<file path="config.mk">
export PLATFORM = ihp-sg13g2
export DESIGN_NAME = mem_access_stage_flat
export DESIGN_NICKNAME = d
export VERILOG_FILES = /design/src/rtl/mem_access_stage_if.sv /design/src/rtl/mem_access_stage.sv /design/src/flat_wrapper.sv
export SDC_FILE = /design/constraint.sdc
export NUM_CORES = 2
export LEC_CHECK = 0
export ABC_AREA = 1
export BUFFER_PORTS_ARGS = -buffer_cell sg13g2_buf_4
export CAP_MARGIN = 20
export CORE_ASPECT_RATIO = 1.25
export CORE_UTILIZATION = 45
export DETAILED_ROUTE_END_ITERATION = 16
export PLACE_DENSITY_LB_ADDON = 0.05
export SETUP_SLACK_MARGIN = 0.5
export SLEW_MARGIN = 20
export SYNTH_ARGS = -nofsm -noshare
export SYNTH_HDL_FRONTEND = slang
export SYNTH_SLANG_ARGS = --single-unit
export TNS_END_PERCENT = 1
</file>
<file path="constraint.sdc">
create_clock -name i_clk -period 2.2 [get_ports i_clk]
set_input_delay 0.44 -clock i_clk [delete_from_list [all_inputs] [get_ports i_clk]]
set_output_delay 0.44 -clock i_clk [all_outputs]
set_load 0.03 [all_outputs]
</file>
<file path="src/rtl/mem_access_stage_if.sv">
// Bus bundle between the EX/MEM latch, the MEM stage and the debug dump consumer.
// master drives the stage inputs; slave is the MEM stage itself.
interface mem_access_stage_if #(
   parameter int NB_DATA      = 32,
   parameter int NB_WORD_ADDR = 5
);
   logic [1:0]              i_pipeline_mode;
   logic                    i_run_clockcycle;
   logic                    i_mem_read;
   logic                    i_mem_write;
   logic [2:0]              i_funct3;
   logic [NB_DATA-1:0]      i_alu_result;
   logic [NB_DATA-1:0]      i_write_data;
   logic                    i_WB;
   logic [4:0]              i_instruct_11_7;
   logic                    i_EOF_flag;
   logic [NB_DATA-1:0]      o_read_data;
   logic [NB_DATA-1:0]      o_alu_result;
   logic                    o_WB;
   logic [4:0]              o_instruct_11_7;
   logic                    o_EOF_flag;
   logic                    o_misaligned;
   logic                    i_dump_start;
   logic                    i_dump_ready;
   logic                    o_dump_valid;
   logic [NB_WORD_ADDR-1:0] o_dump_addr;
   logic [NB_DATA-1:0]      o_dump_data;
   logic                    o_dump_done;
   logic                    o_busy;

   modport master (
      output i_pipeline_mode, i_run_clockcycle, i_mem_read, i_mem_write, i_funct3,
             i_alu_result, i_write_data, i_WB, i_instruct_11_7, i_EOF_flag,
             i_dump_start, i_dump_ready,
      input  o_read_data, o_alu_result, o_WB, o_instruct_11_7, o_EOF_flag,
             o_misaligned, o_dump_valid, o_dump_addr, o_dump_data, o_dump_done, o_busy
   );

   modport slave (
      input  i_pipeline_mode, i_run_clockcycle, i_mem_read, i_mem_write, i_funct3,
             i_alu_result, i_write_data, i_WB, i_instruct_11_7, i_EOF_flag,
             i_dump_start, i_dump_ready,
      output o_read_data, o_alu_result, o_WB, o_instruct_11_7, o_EOF_flag,
             o_misaligned, o_dump_valid, o_dump_addr, o_dump_data, o_dump_done, o_busy
   );
endinterface

</file>
<file path="src/rtl/mem_access_stage.sv">
// MEM stage: word-organised data memory with byte/half/word loads and stores,
// write-back control pass-through and a ready/valid memory dump port.
module mem_access_stage #(
   parameter int NB_DATA      = 32,
   parameter int NB_WORD_ADDR = 5
) (
   input  logic               i_clk,
   input  logic               i_reset_n,
   mem_access_stage_if.slave  bus
);
   localparam int DEPTH  = 1 << NB_WORD_ADDR;
   localparam int NLANES = NB_DATA / 8;

   typedef enum logic [1:0] {ST_IDLE, ST_SEND, ST_DONE} dump_state_t;

   dump_state_t             state_q;
   logic [NB_WORD_ADDR-1:0] idx_q;
   logic [NB_DATA-1:0]      mem_q [DEPTH];

   logic                    advance;
   logic                    busy;
   logic [NB_WORD_ADDR-1:0] word_idx;
   logic [1:0]              lane;
   logic [2:0]              f3;
   logic                    load_ok;
   logic                    store_ok;
   logic                    half_bad;
   logic                    word_bad;
   logic                    misaligned;
   logic                    store_en;
   logic [NB_DATA-1:0]      rd_word;
   logic [7:0]              rd_byte;
   logic [15:0]             rd_half;
   logic [NB_DATA-1:0]      read_data;
   logic [NLANES-1:0]       wr_be;
   logic [NB_DATA-1:0]      wr_src;
   logic [NB_DATA-1:0]      wr_word;

   assign f3       = bus.i_funct3;
   assign word_idx = bus.i_alu_result[NB_WORD_ADDR+1:2];
   assign lane     = bus.i_alu_result[1:0];
   assign advance  = (bus.i_pipeline_mode == 2'b01) |
                     ((bus.i_pipeline_mode == 2'b11) & bus.i_run_clockcycle);
   assign busy     = (state_q != ST_IDLE);

   // Legal encodings: loads LB/LH/LW/LBU/LHU, stores SB/SH/SW.
   assign load_ok    = (f3 == 3'b000) | (f3 == 3'b001) | (f3 == 3'b010) |
                       (f3 == 3'b100) | (f3 == 3'b101);
   assign store_ok   = ~f3[2] & (f3[1:0] != 2'b11);
   assign half_bad   = (f3[1:0] == 2'b01) & lane[0];
   assign word_bad   = (f3[1:0] == 2'b10) & (lane != 2'b00);
   assign misaligned = (bus.i_mem_read | bus.i_mem_write) &
                       (half_bad | word_bad |
                        (bus.i_mem_read & ~load_ok) | (bus.i_mem_write & ~store_ok));
   assign store_en   = bus.i_mem_write & ~misaligned & advance & ~busy;

   // Reads always see the pre-edge contents, so a same-cycle store shows old data.
   assign rd_word = mem_q[word_idx];
   assign rd_byte = rd_word[{lane, 3'b000} +: 8];
   assign rd_half = rd_word[{lane[1], 4'b0000} +: 16];

   // Load extraction and sign/zero extension.
   always_comb begin
      read_data = '0;
      if (bus.i_mem_read && !misaligned) begin
         case (f3)
            3'b000:  read_data = {{(NB_DATA-8){rd_byte[7]}}, rd_byte};
            3'b100:  read_data = {{(NB_DATA-8){1'b0}}, rd_byte};
            3'b001:  read_data = {{(NB_DATA-16){rd_half[15]}}, rd_half};
            3'b101:  read_data = {{(NB_DATA-16){1'b0}}, rd_half};
            3'b010:  read_data = rd_word;
            default: read_data = '0;
         endcase
      end
   end

   // Store lane enables; the source data is replicated so each lane sees its slice.
   always_comb begin
      wr_be  = '0;
      wr_src = bus.i_write_data;
      case (f3[1:0])
         2'b00: begin
            wr_be  = NLANES'(1) << lane;
            wr_src = {NLANES{bus.i_write_data[7:0]}};
         end
         2'b01: begin
            wr_be  = lane[1] ? 4'b1100 : 4'b0011;
            wr_src = {(NLANES/2){bus.i_write_data[15:0]}};
         end
         2'b10:   wr_be = '1;
         default: wr_be = '0;
      endcase
   end

   // Merge enabled lanes into the current word so unwritten lanes are preserved.
   generate
      for (genvar gi = 0; gi < NLANES; gi++) begin : g_lane
         assign wr_word[gi*8 +: 8] = wr_be[gi] ? wr_src[gi*8 +: 8] : rd_word[gi*8 +: 8];
      end
   endgenerate

   // Data memory: cleared on reset, one word written per committed store.
   always_ff @(posedge i_clk or negedge i_reset_n) begin
      if (!i_reset_n) begin
         for (int i = 0; i < DEPTH; i++) mem_q[i] <= '0;
      end else if (store_en) begin
         mem_q[word_idx] <= wr_word;
      end
   end

   // Dump sequencer: stream every word in index order, then pulse done for one cycle.
   always_ff @(posedge i_clk or negedge i_reset_n) begin
      if (!i_reset_n) begin
         state_q <= ST_IDLE;
         idx_q   <= '0;
      end else begin
         case (state_q)
            ST_IDLE: begin
               if (bus.i_dump_start) begin
                  state_q <= ST_SEND;
                  idx_q   <= '0;
               end
            end
            ST_SEND: begin
               if (bus.i_dump_ready) begin
                  idx_q <= idx_q + 1'b1;
                  if (idx_q == {NB_WORD_ADDR{1'b1}}) state_q <= ST_DONE;
               end
            end
            ST_DONE:  state_q <= ST_IDLE;
            default:  state_q <= ST_IDLE;
         endcase
      end
   end

   assign bus.o_read_data     = read_data;
   assign bus.o_misaligned    = misaligned;
   assign bus.o_alu_result    = bus.i_alu_result;
   assign bus.o_WB            = bus.i_WB;
   assign bus.o_instruct_11_7 = bus.i_instruct_11_7;
   assign bus.o_EOF_flag      = bus.i_EOF_flag;
   assign bus.o_dump_valid    = (state_q == ST_SEND);
   assign bus.o_dump_addr     = idx_q;
   assign bus.o_dump_data     = (state_q == ST_SEND) ? mem_q[idx_q] : '0;
   assign bus.o_dump_done     = (state_q == ST_DONE);
   assign bus.o_busy          = busy;
endmodule

</file>
<file path="src/flat_wrapper.sv">
// flat-port wrapper written by rule: the top's interface ports become plain ports
module mem_access_stage_flat 
#(
   parameter int NB_DATA      = 32,
   parameter int NB_WORD_ADDR = 5
)
  (i_clk, i_reset_n, bus_i_pipeline_mode, bus_i_run_clockcycle, bus_i_mem_read, bus_i_mem_write, bus_i_funct3, bus_i_alu_result, bus_i_write_data, bus_i_WB, bus_i_instruct_11_7, bus_i_EOF_flag, bus_i_dump_start, bus_i_dump_ready, bus_o_read_data, bus_o_alu_result, bus_o_WB, bus_o_instruct_11_7, bus_o_EOF_flag, bus_o_misaligned, bus_o_dump_valid, bus_o_dump_addr, bus_o_dump_data, bus_o_dump_done, bus_o_busy);
  mem_access_stage_if #(.NB_DATA(NB_DATA), .NB_WORD_ADDR(NB_WORD_ADDR)) bus_i ();
  input  logic i_clk;
  input  logic i_reset_n;
  input wire logic [$bits(bus_i.i_pipeline_mode)-1:0] bus_i_pipeline_mode;
  input wire logic [$bits(bus_i.i_run_clockcycle)-1:0] bus_i_run_clockcycle;
  input wire logic [$bits(bus_i.i_mem_read)-1:0] bus_i_mem_read;
  input wire logic [$bits(bus_i.i_mem_write)-1:0] bus_i_mem_write;
  input wire logic [$bits(bus_i.i_funct3)-1:0] bus_i_funct3;
  input wire logic [$bits(bus_i.i_alu_result)-1:0] bus_i_alu_result;
  input wire logic [$bits(bus_i.i_write_data)-1:0] bus_i_write_data;
  input wire logic [$bits(bus_i.i_WB)-1:0] bus_i_WB;
  input wire logic [$bits(bus_i.i_instruct_11_7)-1:0] bus_i_instruct_11_7;
  input wire logic [$bits(bus_i.i_EOF_flag)-1:0] bus_i_EOF_flag;
  input wire logic [$bits(bus_i.i_dump_start)-1:0] bus_i_dump_start;
  input wire logic [$bits(bus_i.i_dump_ready)-1:0] bus_i_dump_ready;
  output wire logic [$bits(bus_i.o_read_data)-1:0] bus_o_read_data;
  output wire logic [$bits(bus_i.o_alu_result)-1:0] bus_o_alu_result;
  output wire logic [$bits(bus_i.o_WB)-1:0] bus_o_WB;
  output wire logic [$bits(bus_i.o_instruct_11_7)-1:0] bus_o_instruct_11_7;
  output wire logic [$bits(bus_i.o_EOF_flag)-1:0] bus_o_EOF_flag;
  output wire logic [$bits(bus_i.o_misaligned)-1:0] bus_o_misaligned;
  output wire logic [$bits(bus_i.o_dump_valid)-1:0] bus_o_dump_valid;
  output wire logic [$bits(bus_i.o_dump_addr)-1:0] bus_o_dump_addr;
  output wire logic [$bits(bus_i.o_dump_data)-1:0] bus_o_dump_data;
  output wire logic [$bits(bus_i.o_dump_done)-1:0] bus_o_dump_done;
  output wire logic [$bits(bus_i.o_busy)-1:0] bus_o_busy;
  assign bus_i.i_pipeline_mode = bus_i_pipeline_mode;
  assign bus_i.i_run_clockcycle = bus_i_run_clockcycle;
  assign bus_i.i_mem_read = bus_i_mem_read;
  assign bus_i.i_mem_write = bus_i_mem_write;
  assign bus_i.i_funct3 = bus_i_funct3;
  assign bus_i.i_alu_result = bus_i_alu_result;
  assign bus_i.i_write_data = bus_i_write_data;
  assign bus_i.i_WB = bus_i_WB;
  assign bus_i.i_instruct_11_7 = bus_i_instruct_11_7;
  assign bus_i.i_EOF_flag = bus_i_EOF_flag;
  assign bus_i.i_dump_start = bus_i_dump_start;
  assign bus_i.i_dump_ready = bus_i_dump_ready;
  assign bus_o_read_data = bus_i.o_read_data;
  assign bus_o_alu_result = bus_i.o_alu_result;
  assign bus_o_WB = bus_i.o_WB;
  assign bus_o_instruct_11_7 = bus_i.o_instruct_11_7;
  assign bus_o_EOF_flag = bus_i.o_EOF_flag;
  assign bus_o_misaligned = bus_i.o_misaligned;
  assign bus_o_dump_valid = bus_i.o_dump_valid;
  assign bus_o_dump_addr = bus_i.o_dump_addr;
  assign bus_o_dump_data = bus_i.o_dump_data;
  assign bus_o_dump_done = bus_i.o_dump_done;
  assign bus_o_busy = bus_i.o_busy;
  mem_access_stage #(.NB_DATA(NB_DATA), .NB_WORD_ADDR(NB_WORD_ADDR)) u_core (.i_clk(i_clk), .i_reset_n(i_reset_n), .bus(bus_i));
endmodule
</file>
==> flow_results.org <==
** Logic synthesis
- By area the synthesized netlist is led by sg13g2_dfrbpq_1 (45%), sg13g2_a21oi_1 (12%), sg13g2_nor2_1 (7.6%).
- Netlist area before placement :: 0.112 mm²
- After synthesis, flip-flops and latches occupy 45.0% of the total area.
- Largest area contributor in the netlist :: sg13g2_dfrbpq_1
- Main synth FF type :: sg13g2_dfrbpq_1
- Post-synth top cells :: sg13g2_a21oi_1 (1453), sg13g2_nor2_1 (1177), sg13g2_dfrbpq_1 (1031)
- The synthesized design contains 1031 register bits.
- Syn. warnings :: 1
- Synthesized area per cell :: 15.9 µm²
- Synthesis produced a netlist with a net count of 7125.
- Number of different library cells in the post-synthesis netlist :: 34
- Share of Yosys cell area claimed by the top area cell type :: 45.0%
- Library cell with the highest instance count after synthesis :: sg13g2_a21oi_1
- Post-Syn Instances :: 7042

** Clock tree
- Depth of the CTS H-tree :: 5
- Clock Sinks :: 1031
- Clock-pin slew was measured on the worst setup and hold paths at 0.03 ns.
- Deepest clock path buffer count :: 4
- CTS root buffer :: sg13g2_buf_16
- The number of clock buffers added by TritonCTS is 178.
- CTS hold repair buffers :: 0
- Clock tree from TritonCTS :: done
- The clock reaches the later pin of the worst-skew pair after 0.44 ns.

** STA
- Based on the critical path, the design can be clocked at up to 389 MHz.
- Total count of max-transition violations in the final report :: 0
- Final setup margin :: -0.373 ns
- Unrepaired setup endpoints after global routing :: yes
- Min Tclk post-route :: 2.57 ns
- Endpoints failing hold :: 0
- Max-slew headroom :: 84.4%
- Clock Skews :: 0.0153 ns
- Max-fanout violation count :: 1
- Final period utilization :: 117%
- For the pin with the worst max-slew slack, the measured transition is 0.391 ns.
- Worst hold slack :: 0.294 ns
- Final setup violating endpoints :: 64

** Floorplan
- Once the floorplan was initialized, standard cells occupied 45.3% of the core.
- During tapcell insertion the tool placed 0 well taps.
- Count of standard-cell rows :: 147
- Count of boundary I/O pins :: 195
- The die covers 0.286 mm².
- Floorplan die width :: 482 µm
- Core footprint :: 0.248 mm²
- The die is 593 µm tall.

** Placement
- # port buffers :: 130
- Routability-driven placement finished with a final weighted congestion of 0.542.
- The wire-length estimate of the detail-placed layout is 285 mm.
- At the placement stage, the worst setup path has a slack of -0.757 ns.
- Counting tap cells, the placed design contains a total of 8058 instances.

** Run status
- Outcome :: finished, violations left
- The checks that failed: max-fanout violations, negative setup slack.

** Cells and area
- Non-Filler Instances :: 8289
- The area growth from synthesis to layout is 22.6%.
- Area of the multi-input gates :: 0.0472 mm²
- Filler cell count in the final layout :: 13500
- Area used by sequential logic in the layout :: 0.0505 mm²
- The net count of the finished layout is 8372.
- Share of layout cells above drive strength 1 :: 26.6%
- Number of antenna diodes :: 0

** Worst setup path
- CP arrival :: 2.13 ns
- Worst setup path class :: reg -> out
- The worst setup path is launched from a register.
- For the worst setup path, the data required time is 1.76 ns.
- Along the worst path, the maximum fanout reaches 5.
- The worst setup path is captured at an output port.

** Routing
- Summed over all layers, the routed wires come to 366 mm.
- The detailed router placed 60200 vias in this run.
- For this block, the initial DRC count from the detailed router was 5102.
- First-pass DRT Iterations :: 5
- DR vias/cell :: 7.27
- After detailed routing, the number of remaining DRC violations is 0.
- In the detailed route, the total length drawn on Metal3 is 157 mm.
- After detailed routing, the average wire length per cell comes to 44.1 µm.
- For this block, wires on Metal2 add up to 176 mm.
- In this run the remaining antenna-violating nets after routing total 0.
- Wire length on Metal4 :: 31.9 mm

** Power and ir drop
- Across the VDD grid, the largest voltage drop is 16.8 mV.
- Leakage :: 8070 nW
- Dividing total power by cell area gives a power density of 487 mW/mm².

** Global route
- Total gr overflow :: 0
- All-Layer GR Usage :: 16.1%
- Entering global routing, the biggest net connects 17 pins.
- The number of global-route vias before repair was 57300.
- The initial antenna violation count was 4.
- The first global-routing pass estimated 506 mm of wire.

** Worst hold path
- Worst hold path type :: in -> async

** Flow run
- Number of max-capacitance violations reported :: 0
[registers in the layout, indices dropped and copies added, names as in the netlist]
| signal | flops |
|---|---|
| u_core.bus.o_dump_addr | 5 |
| u_core.mem_q | 1024 |
| u_core.state_q | 2 |
[placed cells by master, fill, tap and decap left out, drive strengths merged]
cell type / instances
nand3b: 5
a22oi: 511
a221oi: 29
inv: 307
nand2: 395
or3: 3
mux2: 38
a21o: 30
buf: 2022
nor3: 35
nor2b: 44
nand4: 24
nor4: 75
and3: 4
o21ai: 345
nand3: 319
a21oi: 1645
dfrbpq: 1031
and2: 14
nand2b: 134
nor2: 1279
[repair_timing]
item | in CTS | in global routing
pin swaps | 138 | 130
setup buffers | 44 | 7
setup endpoints to repair | 1085 | 1081
resized for setup | 639 | 312
[per-stage QoR]
step                TNS [ns]  util, %  total power, mW  cell area (µm²)
floorplan             -0.415        -             38.0           112000
global placement     -236.53     48.9             46.4           121000
detailed placement   -285.97     48.9             46.6           121000
CTS                   -23.78     54.4             66.0           135000
global route          -30.54     55.5             69.2           138000
finish                -18.58     55.5             67.0           138000
[where the power goes]
part | total (mW) | internal [mW] | switching [mW]
sequential | 28.9 | 27.8 | 1.14
combinational | 20.0 | 8.41 | 11.6
clock | 18.1 | 11.9 | 6.23
total | 67.0 | 48.1 | 18.9
[layer usage]
metal / GRT usage [%] / vias to the layer above / part of all wire, %
Metal2: 38.5 / 29300 / 48
Metal5: 0.0286 / - / 0.21
Metal3: 25.1 / 3262 / 43
Metal4: 1.91 / 63 / 8.7
Metal1: - / 27700 / -
[cell families (layout without fill, tap and decap cells)]
group                  Yosys count  count (layout)  share of synthesized area [%]
AOI/OAI and AO/OA             2560            2560                           22.7
and+or+nand+nor               2331            2331                           17.1
buffers and inverters         1082            2329                           14.6
DFF                           1031            1031                           45.0
muxes                           38              38                          0.615
[path summary, 6_finish.rpt]
path / start / endpoint / slack [ns] / cells past startpoint
worst min-delay path: i_reset_n / u_core.mem_q[83] / 0.29 / 1
worst min register to register: u_core.mem_q[159] / u_core.mem_q[159] / 0.30 / 2
worst max-delay path: u_core.bus.o_dump_addr[1] / bus_o_dump_data[10] / -0.37 / 14
max in group asynchronous: i_reset_n / u_core.mem_q[140] / 1.08 / 5
worst max register to register: u_core.state_q[0] / u_core.mem_q[296] / 0.43 / 12
min in group i_clk: u_core.mem_q[159] / u_core.mem_q[159] / 0.30 / 2
[final cells by class]
type	instances	area share, %
Timing Repair Buffer	1843	21.7
Clock inverter	1	0.00396
Multi-Input combinational cell	4929	34.3
Clock buffer	179	5.90
Sequential cell	1031	36.8
Inverter	306	1.32
[critical path: stages, from the launching register on]
cell and delay [ns]:
sg13g2_dfrbpq_2 0.26, sg13g2_buf_1 0.11, sg13g2_nand2_2 0.07, sg13g2_buf_8 0.10, sg13g2_nor2_2 0.08, sg13g2_buf_8 0.09, sg13g2_buf_16 0.07, sg13g2_buf_16 0.07
sg13g2_buf_2 0.08, sg13g2_a22oi_1 0.06, sg13g2_nand3_1 0.06, sg13g2_nand2_1 0.05, sg13g2_a221oi_1 0.27, sg13g2_buf_4 0.20, sg13g2_buf_4 0.12
(Power assumes the default switching activity.)
